`src/rtl/line_engine_pkg.sv`:
```
// Shared graphics definitions for the line rasteriser: FSM encoding,
// coordinate width, frame-buffer base and pixel address packing.
package line_engine_pkg;

  localparam int         COORD_W         = 10;
  localparam logic [9:0] FB_BASE_DEFAULT = 10'h040;

  typedef enum logic [1:0] {
    ST_IDLE  = 2'd0,
    ST_SETUP = 2'd1,
    ST_DRAW  = 2'd2
  } state_t;

  // Coordinates wrap silently into their 10-bit fields; there is no clipping.
  function automatic logic [31:0] pack_px_addr(input logic [9:0]         base,
                                               input logic [COORD_W-1:0] x,
                                               input logic [COORD_W-1:0] y);
    return {base, y, x, 2'b00};
  endfunction

endpackage

```
`src/rtl/line_operand_regs.sv`:
```
// Shadow registers for the line operands; each strobe captures its value
// every cycle, independent of what the drawing FSM is doing.
module line_operand_regs
  import line_engine_pkg::*;
#(
  parameter int CW = line_engine_pkg::COORD_W
) (
  input  logic          clk,
  input  logic          rst,
  input  logic [23:0]   i_color,
  input  logic [CW-1:0] i_point,
  input  logic          i_color_valid,
  input  logic          i_x0_valid,
  input  logic          i_y0_valid,
  input  logic          i_x1_valid,
  input  logic          i_y1_valid,
  output logic [23:0]   o_color,
  output logic [CW-1:0] o_x0,
  output logic [CW-1:0] o_y0,
  output logic [CW-1:0] o_x1,
  output logic [CW-1:0] o_y1
);

  logic [23:0]   r_color;
  logic [CW-1:0] r_x0;
  logic [CW-1:0] r_y0;
  logic [CW-1:0] r_x1;
  logic [CW-1:0] r_y1;

  // Several strobes in one cycle all capture the same point value.
  always_ff @(posedge clk) begin
    if (!rst) begin
      r_color <= '0;
      r_x0    <= '0;
      r_y0    <= '0;
      r_x1    <= '0;
      r_y1    <= '0;
    end else begin
      if (i_color_valid) r_color <= i_color;
      if (i_x0_valid)    r_x0    <= i_point;
      if (i_y0_valid)    r_y0    <= i_point;
      if (i_x1_valid)    r_x1    <= i_point;
      if (i_y1_valid)    r_y1    <= i_point;
    end
  end

  assign o_color = r_color;
  assign o_x0    = r_x0;
  assign o_y0    = r_y0;
  assign o_x1    = r_x1;
  assign o_y1    = r_y1;

endmodule

```
`src/rtl/line_engine.sv`:
```
// Bresenham line rasteriser: latches operands from the processor and emits
// one frame-buffer write per plotted point over a valid/ready port.
//
// state | meaning
// IDLE  | waiting for trigger, line_ready high
// SETUP | one cycle: steep/swap decisions, dx/dy/err initialisation
// DRAW  | presenting pixels, stepping on each accepted write
module line_engine
  import line_engine_pkg::*;
#(
  parameter logic [9:0] FB_BASE = FB_BASE_DEFAULT,
  parameter int         COORD_W = line_engine_pkg::COORD_W
) (
  input  logic               clk,
  input  logic               rst,
  input  logic [31:0]        line_color,
  input  logic [COORD_W-1:0] line_point,
  input  logic               line_color_valid,
  input  logic               line_x0_valid,
  input  logic               line_y0_valid,
  input  logic               line_x1_valid,
  input  logic               line_y1_valid,
  input  logic               line_trigger,
  output logic               line_ready,
  output logic [31:0]        px_addr,
  output logic [31:0]        px_data,
  output logic [3:0]         px_we,
  output logic               px_valid,
  input  logic               px_ready
);

  localparam int EW = COORD_W + 2;

  state_t r_state;
  state_t w_state_nxt;

  logic [23:0]        w_sh_color;
  logic [COORD_W-1:0] w_sh_x0, w_sh_y0, w_sh_x1, w_sh_y1;

  logic [23:0]        r_color;
  logic [COORD_W-1:0] r_x0, r_y0, r_x1, r_y1;

  logic               r_steep;
  logic               r_ystep_neg;
  logic [COORD_W-1:0] r_x, r_y, r_xe, r_dx, r_dy;
  logic signed [EW-1:0] r_err;

  logic               w_unused;
  logic               w_accept;
  logic               w_handshake;
  logic               w_last;

  assign w_unused = &{1'b0, line_color[31:24]};

  line_operand_regs #(.CW(COORD_W)) u_operand_regs (
    .clk           (clk),
    .rst           (rst),
    .i_color       (line_color[23:0]),
    .i_point       (line_point),
    .i_color_valid (line_color_valid),
    .i_x0_valid    (line_x0_valid),
    .i_y0_valid    (line_y0_valid),
    .i_x1_valid    (line_x1_valid),
    .i_y1_valid    (line_y1_valid),
    .o_color       (w_sh_color),
    .o_x0          (w_sh_x0),
    .o_y0          (w_sh_y0),
    .o_x1          (w_sh_x1),
    .o_y1          (w_sh_y1)
  );

  // Setup arithmetic on the working copy of the endpoints.
  logic [COORD_W-1:0] w_adx, w_ady;
  logic               w_steep, w_swap;
  logic [COORD_W-1:0] w_ax0, w_ay0, w_ax1, w_ay1;
  logic [COORD_W-1:0] w_sx0, w_sy0, w_sx1, w_sy1;
  logic [COORD_W-1:0] w_dx, w_dy;
  logic               w_yneg;

  assign w_adx   = (r_x1 >= r_x0) ? (r_x1 - r_x0) : (r_x0 - r_x1);
  assign w_ady   = (r_y1 >= r_y0) ? (r_y1 - r_y0) : (r_y0 - r_y1);
  assign w_steep = w_ady > w_adx;

  assign w_ax0 = w_steep ? r_y0 : r_x0;
  assign w_ay0 = w_steep ? r_x0 : r_y0;
  assign w_ax1 = w_steep ? r_y1 : r_x1;
  assign w_ay1 = w_steep ? r_x1 : r_y1;

  assign w_swap = w_ax0 > w_ax1;
  assign w_sx0  = w_swap ? w_ax1 : w_ax0;
  assign w_sy0  = w_swap ? w_ay1 : w_ay0;
  assign w_sx1  = w_swap ? w_ax0 : w_ax1;
  assign w_sy1  = w_swap ? w_ay0 : w_ay1;

  assign w_dx   = w_sx1 - w_sx0;
  assign w_dy   = (w_sy1 >= w_sy0) ? (w_sy1 - w_sy0) : (w_sy0 - w_sy1);
  assign w_yneg = !(w_sy0 < w_sy1);

  // Error term step for the next x position.
  logic signed [EW-1:0] w_err_dec;
  logic signed [EW-1:0] w_err_fix;

  assign w_err_dec = r_err - $signed({2'b00, r_dy});
  assign w_err_fix = w_err_dec + $signed({2'b00, r_dx});

  assign w_accept    = (r_state == ST_IDLE) && line_trigger;
  assign w_handshake = (r_state == ST_DRAW) && px_ready;
  assign w_last      = (r_x == r_xe);

  always_ff @(posedge clk) begin
    if (!rst) r_state <= ST_IDLE;
    else      r_state <= w_state_nxt;
  end

  always_comb begin
    w_state_nxt = r_state;
    line_ready  = 1'b0;
    px_valid    = 1'b0;
    case (r_state)
      ST_IDLE: begin
        line_ready = 1'b1;
        if (line_trigger) w_state_nxt = ST_SETUP;
      end
      ST_SETUP: w_state_nxt = ST_DRAW;
      ST_DRAW: begin
        px_valid = 1'b1;
        if (px_ready && w_last) w_state_nxt = ST_IDLE;
      end
      default: w_state_nxt = ST_IDLE;
    endcase
  end

  always_ff @(posedge clk) begin
    if (!rst) begin
      r_color     <= '0;
      r_x0        <= '0;
      r_y0        <= '0;
      r_x1        <= '0;
      r_y1        <= '0;
      r_steep     <= 1'b0;
      r_ystep_neg <= 1'b0;
      r_x         <= '0;
      r_y         <= '0;
      r_xe        <= '0;
      r_dx        <= '0;
      r_dy        <= '0;
      r_err       <= '0;
    end else begin
      if (w_accept) begin
        r_color <= w_sh_color;
        r_x0    <= w_sh_x0;
        r_y0    <= w_sh_y0;
        r_x1    <= w_sh_x1;
        r_y1    <= w_sh_y1;
      end
      if (r_state == ST_SETUP) begin
        r_steep     <= w_steep;
        r_ystep_neg <= w_yneg;
        r_x         <= w_sx0;
        r_y         <= w_sy0;
        r_xe        <= w_sx1;
        r_dx        <= w_dx;
        r_dy        <= w_dy;
        r_err       <= $signed({2'b00, w_dx >> 1});
      end
      if (w_handshake && !w_last) begin
        r_x <= r_x + 1'b1;
        if (w_err_dec < 0) begin
          r_y   <= r_ystep_neg ? (r_y - 1'b1) : (r_y + 1'b1);
          r_err <= w_err_fix;
        end else begin
          r_err <= w_err_dec;
        end
      end
    end
  end

  // Steep lines were drawn with x/y exchanged, so swap them back here.
  assign px_addr = px_valid ? pack_px_addr(FB_BASE, r_steep ? r_y : r_x,
                                           r_steep ? r_x : r_y) : 32'h0;
  assign px_data = px_valid ? {8'h00, r_color} : 32'h0;
  assign px_we   = px_valid ? 4'hF : 4'h0;

endmodule

```
`config.mk`:
```
export PLATFORM = asap7
export DESIGN_NAME = line_engine
export DESIGN_NICKNAME = d
export VERILOG_FILES = /design/src/rtl/line_engine_pkg.sv /design/src/rtl/line_operand_regs.sv /design/src/rtl/line_engine.sv
export SDC_FILE = /design/constraint.sdc
export NUM_CORES = 1
export LEC_CHECK = 0
export BUFFER_PORTS_ARGS = -buffer_cell BUFx3_ASAP7_75t_R
export CORE_MARGIN = 1.2
export CORE_UTILIZATION = 50
export CORNER = BC
export DETAILED_ROUTE_END_ITERATION = 7
export PLACE_DENSITY = 0.8
export SYNTH_ARGS = -nofsm -noshare
export SYNTH_HDL_FRONTEND = slang
export SYNTH_SLANG_ARGS = --single-unit
```
`constraint.sdc`:
```
# times in ps, capacitances in fF
create_clock -name clk -period 770 [get_ports clk]
set_input_delay 192.5 -clock clk [delete_from_list [all_inputs] [get_ports clk]]
set_output_delay 192.5 -clock clk [all_outputs]
set_load 2 [all_outputs]
```
==> results of run 1 <==
cells by family after synthesis:
| family | count (synthesis) |
|---|---|
| AO/OA/AOI/OAI | 606 |
| XOR/XNOR | 78 |
| adder cells (fa/ha/maj) | 45 |
| buffers and inverters | 330 |
| flip-flops | 194 |
| other | 1 |
| AND/OR/NAND/NOR | 597 |
routing by layer:
metal  GRT usage [%]  part of all wire [%]  up-vias
M7                 0                     0        -
M6                 0                     0        0
M5              2.35                   2.7        0
M4              2.81                    11      137
M3              20.5                    49     1169
M2              24.6                    37     9162
M1                 -                     -     6385
stage by stage:
| stage | setup WS, ps | utilization (%) |
|---|---|---|
| final | 14.3 | 53.1 |
| after global routing | 2.53 | 53.1 |
| after CTS | 34.5 | 53.1 |
| after detailed placement | 38.5 | 51.6 |
| after global placement | 44.2 | 51.6 |
| after floorplan | 136 | - |
placed cells by master (no fill, tap or decap), drive strengths merged, types with 19 or more instances in the layout:
master / count
AND2: 114
AND3: 56
AND4: 19
AO21: 126
AO22: 22
AO221: 23
AOI21: 36
AOI211: 24
BUF: 133
DFFHQN: 194
INV: 166
MAJ: 30
NAND2: 264
NOR2: 39
OA21: 63
OA211: 226
OAI21: 24
OR2: 24
OR3: 45
TIELO: 19
XNOR2: 61
how the worst min path moves through the flow:
stage	start	end	slack [ps]	cells after the start
after global placement	r_xe[2]	r_xe[2]	43	1
after global routing	r_xe[1]	r_xe[1]	45	1
after floorplan	r_xe[0]	r_xe[0]	41	1
after CTS	r_xe[1]	r_xe[1]	43	1
after detailed placement	r_xe[1]	r_xe[1]	43	1
final	r_xe[0]	r_xe[0]	43	1
final cells by class:
| cell class | count | area, um^2 |
|---|---|---|
| timing repair buffer | 114 | 10.2 |
| tap | 154 | 4.49 |
| clock inverter | 13 | 3.24 |
| multi-input combinational | 1326 | 147 |
| sequential | 194 | 56.6 |
| clock buffer | 19 | 3.56 |
| fill | 2183 | 205 |
| tie | 19 | 0.831 |
| inverter | 160 | 7.14 |
worst max-delay path, stage by stage, from the launching register on:
cell	delay, ps
DFFHQNx1	65
XNOR2x1	26
AND2x2	17
AO32x2	26
AO21x2	23
AO21x2	25
AOI221x1	35
NAND2x1	26
AND2x2	17
AND4x1	28
AO32x2	46
OAI21x1	18
BUFx6f	25
AOI21x1	32
XNOR2x2	33
NOR3x1	18
NAND3x1	22
BUFx3	28
NAND2x2	15
BUFx3	31
AO21x1	23
OA211x2	33
OAI21x1	21
AOI211x1	25
OR4x1	31
AND3x1	13
==> impl_metrics.ini, run 1 <==
[placement]
postPlaceCellArea_um2 = 226
gp_congestion = 0.642
dp_hpwl_um = 3790
numPlacedInstances = 1967
port_buffers = 93

[die]
initial_utilization_pct = 51.0
num_rows = 77
io_pins = 121
dieWidth_um = 23.5
die_h_um = 23.5
core-area_um2 = 438
die-area_um2 = 554

[critical_path]
r2r_setup_slack_ps = 14
worst-endpoint-required_ps = 831
cp-start-kind = flip-flop
cp_max_fo = 41
reg2reg_depth = 25
end_kind = flip-flop
crit_end = r_dy[6]
crit_type = reg -> reg
critPathArrivalTime_ps = 817
crit_start = r_y1[2]
rr_endpoint = r_dy[6]
worstReg2RegStart = r_y1[2]

[drt]
drt_iter0_markers = 684
wirelength_um = 4880
wl_m4_um = 540
wl_per_cell_um = 2.44
ant_nets = 0
dr_wl_m3_um = 2380
vias_per_cell = 8.43
via_count = 16900
wl_m2_um = 1820
dr.pass1.iters = 4
drcViolationCount = 0

[status]
status = completed

[clock_tree]
clk_latency_ps = 76
cts_resized = 0
cts.clk_slew.worst_paths_ps = 17
clockBufferDepth = 2
h-tree-depth = 4
cts-root-buf = BUFx4
cts_buffers = 17
cts_sinks = 194
cts_tree = built
ctsHoldBuffers = 0
postCtsSetupRepairBufs = 0

[logic_synthesis]
synthArstFlopShare_pct = 0
yosys.area.top_type_share_pct = 25.3
synth-warning-count = 1
synth_simple_gate_area_share_pct = 24.3
synthAdderAreaFrac_pct = 3.13
synth_xor_area_share_pct = 5.66
syn_inst = 1851
synth_common_cells = NAND2x1 (263), OA211x2 (226), DFFHQNx1 (194), INVx1 (152), BUFx2 (141)
seq_area_frac_synth_pct = 25.3
synth-compound-area-share_pct = 32.4
synth_area_um2 = 223
ys_ff_latch = 194
avgSynthCellArea_um2 = 0.121
synth.distinct_cells = 55
synth_comb_area_leader = compound AO/OA/AOI/OAI gates
yosysMostFrequentCell = NAND2x1
synth_area_leader_cell = DFFHQNx1
ys.flop_type = DFFHQNx1
synth_area_leaders = DFFHQNx1 (25%), OA211x2 (12%), NAND2x1 (10%), AO21x1 (4.9%), BUFx2 (4.6%)

[sta]
tightest_slew_ps = 195
clock_skew_ps = 14.8
setup-violations-final = 0
finalSetupTns_ps = 0
fmax_ghz = 1.32
period_minus_slack_ps = 756
final-hold-violation-count = 0
post-route-period-util_pct = 98.1
grt_setup_unrepaired = false
relSlewSlack_pct = 39.2
whs_ps = 43.0
slew_viol_final = 0

[global_routing]
groute.usage.overall_pct = 10.3
first_global_vias = 14600
gr-total-overflow = 0
grt_max_degree = 85
grt_pass1_wl_um = 7570

[hold_path]
hp-class = reg -> reg

[layout]
drive_above_1_share_pct = 39.0
area_growth_pct = 4.06
stdcell_count = 1999
antenna_cells = 0
final_cell_area_um2 = 233
layout.nets = 1898

[flow_run]
max_cap_viol_count = 0
Power of run 1 is left out: the tool's default activity adds up to more than one toggle a clock period on the data nets, which glitch-free logic cannot reach.
==> run 2, diff against run 1 <==
--- a/config.mk
+++ b/config.mk
@@ -6,11 +6,12 @@
 export NUM_CORES = 1
 export LEC_CHECK = 0
 export BUFFER_PORTS_ARGS = -buffer_cell BUFx3_ASAP7_75t_R
+export CORE_ASPECT_RATIO = 0.9
 export CORE_MARGIN = 1.2
 export CORE_UTILIZATION = 50
 export CORNER = BC
 export DETAILED_ROUTE_END_ITERATION = 7
-export PLACE_DENSITY = 0.8
+export PLACE_DENSITY = 0.7
 export SYNTH_ARGS = -nofsm -noshare
 export SYNTH_HDL_FRONTEND = slang
 export SYNTH_SLANG_ARGS = --single-unit
==> run 2 against run 1 <==
Core utilization is 0.67 points higher; die area hardly changed; clock-buffer cell count stayed put; critical path depth is 1 lower; setup slack better by 0.50 ps; wire length is 2.6% higher; flip-flop and latch count stayed put; via count is 0.26% higher; non-clock buffer count is 4 higher; global-route usage is 0.22 points higher; first-iteration DRC count is 14% lower; sequential share of layout area is 0.28 points lower.
==> impl_metrics.ini, run 2 (synthesis gave the netlist of run 1 again) <==
[layout]
antenna_cells = 0
stdcell_count = 1995
layout_common_cells = NAND2x1 (263), OA211x2 (226), DFFHQNx1 (192), INVx1 (152), AO21x1 (124)
area_growth_pct = 5.28
final_common_cell = NAND2x1
layout.nets = 1902
drive_above_1_share_pct = 39.3

[sta]
slew_viol_final = 0
post-route-period-util_pct = 98.1
finalSetupTns_ps = 0
clock_skew_ps = 28.2
setup-violations-final = 0
relSlewSlack_pct = 19.3
final-hold-violation-count = 0
tightest_slew_ps = 258
grt_setup_unrepaired = false
setup_ws_ps = 14.8
whs_ps = 42.8
period_minus_slack_ps = 755
fmax_ghz = 1.32

[critical_path]
cp-start-kind = flip-flop
r2r_setup_slack_ps = 15
cp_max_fo = 38
end_kind = flip-flop
worstReg2RegStart = r_x1[7]
max_stage_delay_ps = 55
crit_chain = INVx1 > AO22x1 > AO221x1 > NAND3x2 > AND2x4 > AO21x1 > XNOR2x2 > XOR2x2 > AND4x1 > OA21x2 > OAI21x1 > BUFx6f > AO21x1 > MAJx2 > AO221x1 > AOI22x1 > BUFx6f > AOI211x1 > OR2x2 > OA211x2 > OA31x2 > OA211x2 > OA211x2 > AO221x1
cp_slowest_cell = DFFHQNx1
crit_type = reg -> reg
critPathArrivalTime_ps = 812
crit_start = r_x1[7]
worst-endpoint-required_ps = 827

[placement]
numPlacedInstances = 1962
port_buffers = 93
pre_cts_ws_ps = 34.8
gp_congestion = 0.620
dp_hpwl_um = 3820

[clock_tree]
ctsHoldBuffers = 0
clk_latency_ps = 82
clockBufferDepth = 2
cts_sinks = 194
cts_tree = built
cts_buffers = 17
cts-root-buf = BUFx8
cts.clk_slew.worst_paths_ps = 16
h-tree-depth = 4

[drt]
drcViolationCount = 0
dr.pass1.iters = 5
ant_nets = 0
via_count = 16900
vias_per_cell = 8.47
wirelength_um = 5000
drt_iter0_markers = 588
wl_per_cell_um = 2.51

[global_routing]
grt_max_degree = 136
first_global_vias = 14300
gr-total-overflow = 0
groute.usage.overall_pct = 10.6
grt_pass1_wl_um = 7610

[die]
initial_utilization_pct = 51.1
core-area_um2 = 437
num_rows = 73
io_pins = 121
die_h_um = 22.5
dieWidth_um = 24.7
die-area_um2 = 554

[hold_path]
hp-class = reg -> reg
min_from = r_xe[9]

[status]
status = completed

[flow_run]
max_cap_viol_count = 0
[run 2: cell types whose count changed in the layout (fill, tap and decap cells not counted), moves of 2 or more]
| cell | change |
|---|---|
| INVx8 | -2 |
| BUFx6f | +2 |
| BUFx10 | -16 |
| BUFx16f | +16 |
| BUFx3 | +2 |
[run 2: critical path: cells and delay by family, from the launching register on]
kind | cells | cell delay [ps]
AOI/OAI and AO/OA | 14 | 390
DFF | 1 | 55
adders and majority gates | 1 | 24
and+or+nand+nor | 4 | 111
buffers and inverters | 3 | 72
xor gates and xnor gates | 2 | 53
[run 2: final cells by class]
class | instances | area [um^2]
Clock buffer | 19 | 5.82
Clock inverter | 13 | 3.32
Fill cell | 2251 | 202
Inverter | 160 | 7.14
Multi-Input combinational cell | 1326 | 147
Sequential cell | 194 | 56.6
Tap cell | 146 | 4.26
Tie cell | 19 | 0.831
Timing Repair Buffer | 118 | 10.7
[run 2: per-stage QoR]
step	utilization [%]	area [um^2]
2_1_floorplan	-	224
3_3_place_gp	51.6	226
3_5_place_dp	51.6	226
4_1_cts	53.7	235
5_1_grt	53.8	235
6_report	53.8	235
[run 2: path summary, 6_finish.rpt]
path / endpoint / cells after the start
worst max-delay path: r_dy[4] / 24
worst min-delay path: r_xe[9] / 1
worst max register to register: r_dy[4] / 24
worst min register to register: r_xe[9] / 1
[run 2: repair_timing]
action,in CTS,in global routing
endpoints found under the hold margin,0,0
gates resized for setup,0,3
setup buffers,0,1
setup endpoints to repair,0,7
[run 2: routing by layer]
| layer | track usage, % | routed length (um) | vias up |
|---|---|---|---|
| M1 | - | - | 6392 |
| M2 | 26.3 | 2010 | 9289 |
| M3 | 20.4 | 2370 | 1094 |
| M4 | 2.98 | 542 | 119 |
| M5 | 1.68 | 86 | 2 |
| M6 | 0 | 0 | 0 |
| M7 | 0 | 0 | - |
Power of run 2 is left out for the same reason.
==> run 3, diff against run 2 <==
--- a/config.mk
+++ b/config.mk
@@ -14,4 +14,6 @@
 export PLACE_DENSITY = 0.7
 export SYNTH_ARGS = -nofsm -noshare
 export SYNTH_HDL_FRONTEND = slang
+export SYNTH_HIERARCHICAL = 1
+export SYNTH_MINIMUM_KEEP_SIZE = 0
 export SYNTH_SLANG_ARGS = --single-unit
==> constraint.sdc (replaced) <==
# times in ps, capacitances in fF
create_clock -name clk -period 770 [get_ports clk]
set_input_delay 77 -clock clk [delete_from_list [all_inputs] [get_ports clk]]
set_output_delay 77 -clock clk [all_outputs]
set_load 2 [all_outputs]
==> run 3 against run 2 <==
Global-route usage rose by 0.52 points; register-to-register slack got worse by 7 ps; wire length rose by 4.7%; die area rose by 2.2%; first-iteration DRC count fell by 25%; clock skew fell by 2.4 ps; core utilization rose by 0.57 points; cell area rose by 3.7%; non-clock buffer count rose by 33; flip-flop and latch count did not move.
==> impl_metrics.ini, run 3 <==
[status]
status = completed

[critical_path]
worst-endpoint-required_ps = 825
end_kind = flip-flop
r2r_setup_slack_ps = 8
reg2reg_depth = 27
cpMostUsedCell = OA21x2
critPathArrivalTime_ps = 817
crit_type = reg -> reg
crit_end = r_dy[7]
crit_start = r_y0[3]
cp_slowest_cell = DFFHQNx2
max_stage_delay_ps = 51
worstReg2RegStart = r_y0[3]
cp_max_fo = 21
rr_endpoint = r_dy[7]
cp-start-kind = flip-flop

[logic_synthesis]
seq_area_frac_synth_pct = 24.7
ys.flop_type = DFFHQNx1
synth_area_leaders = DFFHQNx1 (25%), OA211x2 (8.3%), AND2x2 (7.8%), AO21x1 (6.7%), OA21x2 (6.1%)
syn_inst = 1967
synth_area_leader_cell = DFFHQNx1
avgSynthCellArea_um2 = 0.116
synthArstFlopShare_pct = 0
yosys.area.top_type_share_pct = 24.7
synth_common_cells = INVx1 (210), AND2x2 (204), DFFHQNx1 (194), AO21x1 (175), OA211x2 (163)
synth.distinct_cells = 51
synth_area_um2 = 229
yosysMostFrequentCell = INVx1
synth-warning-count = 33
ys_ff_latch = 194

[drt]
via_count = 17400
vias_per_cell = 8.06
wirelength_um = 5240
drcViolationCount = 0
wl_per_cell_um = 2.43
ant_nets = 0
dr.pass1.iters = 6
drt_iter0_markers = 441

[sta]
finalSetupTns_ps = 0
grt_setup_unrepaired = false
whs_ps = 24.0
slew_viol_final = 0
relSlewSlack_pct = 18.0
setup-violations-final = 0
clock_skew_ps = 25.7
period_minus_slack_ps = 762
post-route-period-util_pct = 99.0
final-hold-violation-count = 0
tightest_slew_ps = 263
fmax_ghz = 1.31

[placement]
dp_hpwl_um = 4020
port_buffers = 93
postPlaceCellArea_um2 = 234
numPlacedInstances = 2117
gp_congestion = 0.659

[die]
core-area_um2 = 449
initial_utilization_pct = 51.0
die-area_um2 = 566
die_h_um = 22.7
io_pins = 121
dieWidth_um = 25.0
num_rows = 74

[layout]
fillers = 2344
final_cell_area_um2 = 244
drive_above_1_share_pct = 42.7
area_growth_pct = 6.59
multi_input_area_um2 = 150
final_common_cell = INVx1
layout_common_cells = INVx1 (209), AND2x2 (204), DFFHQNx1 (190), AO21x1 (175), OA211x2 (163)
layout.nets = 2060
stdcell_count = 2155
antenna_cells = 0
seq_area_um2 = 56.6

[clock_tree]
cts_buffers = 17
clk_latency_ps = 81
h-tree-depth = 4
cts_sinks = 194
ctsHoldBuffers = 0
cts-root-buf = BUFx8
cts.clk_slew.worst_paths_ps = 15
clockBufferDepth = 2
cts_tree = built

[hold_path]
hp-class = in -> reg

[global_routing]
first_global_vias = 15200
gr-total-overflow = 0
grt_max_degree = 110
grt_pass1_wl_um = 8010
groute.usage.overall_pct = 11.1

[flow_run]
max_cap_viol_count = 0
-- run 3: cell types whose count changed after synthesis, sizes merged, moves of 15 or more --
cell / previous run / this run
OR3: 45 / 29
AO21: 126 / 175
INV: 160 / 210
OA211: 226 / 163
OA21: 63 / 137
AND3: 56 / 41
AND2: 114 / 205
NAND2: 264 / 159
NOR2: 39 / 126
-- run 3: cells by family after synthesis --
family | after synthesis | synth area share (%)
xor gates and xnor gates | 80 | 5.63
AOI/OAI and AO/OA | 643 | 31.8
and+or+nand+nor | 641 | 25.5
adders and majority gates | 37 | 2.60
other | 1 | 0.0191
buffers and inverters | 371 | 9.74
DFF | 194 | 24.7
-- run 3: stage by stage --
| stage | setup slack, ps | utilization [%] |
|---|---|---|
| global route | 0.273 | 54.3 |
| finish | 7.68 | 54.3 |
| CTS | 18.3 | 54.2 |
| global placement | 25.4 | 52.1 |
| floorplan | 92.1 | - |
| detailed placement | 20.1 | 52.1 |
-- run 3: routing by layer --
layer / track usage, % / routed length [um] / up-vias
M1: - / - / 6722
M2: 27.4 / 2150 / 9498
M3: 20.9 / 2400 / 1050
M4: 3.69 / 594 / 90
M5: 2.02 / 90 / 0
M6: 0 / 0 / 0
M7: 0 / 0 / -
-- run 3: worst max-delay path, delay by kind of cell, from the launching register on --
| kind | cells | cell delay, ps |
|---|---|---|
| AOI/OAI and AO/OA | 13 | 292 |
| xor gates and xnor gates | 3 | 87 |
| adders and majority gates | 1 | 20 |
| buffers and inverters | 4 | 93 |
| DFF | 1 | 51 |
| and+or+nand+nor | 6 | 175 |
-- run 3: how the worst min path moves through the flow --
stage	startpoint	end	slack, ps	depth (start not counted)
after detailed placement	u_operand_regs/o_color[9]	u_operand_regs/o_color[9]	49	2
after global routing	line_point[1]	u_operand_regs/o_x0[1]	24	3
after floorplan	u_operand_regs/o_color[21]	u_operand_regs/o_color[21]	48	2
after CTS	line_color[2]	u_operand_regs/o_color[2]	30	3
final	line_point[3]	u_operand_regs/o_y0[3]	24	3
after global placement	u_operand_regs/o_color[8]	u_operand_regs/o_color[8]	49	2
-- run 3: repair_timing --
item | CTS | global route
setup endpoints to repair | 0 | 8
gates resized for setup | 0 | 8
setup buffers | 0 | 6
-- run 3: area by class of cell --
cell class,count,area share (%)
clock buffer,22,2.73
clock inverter,10,1.15
inverter,210,3.77
multi-input combinational,1401,61.5
sequential,194,23.2
tap,148,1.77
tie,19,0.341
timing repair buffer,151,5.53
Power of run 3 is left out for the same reason.
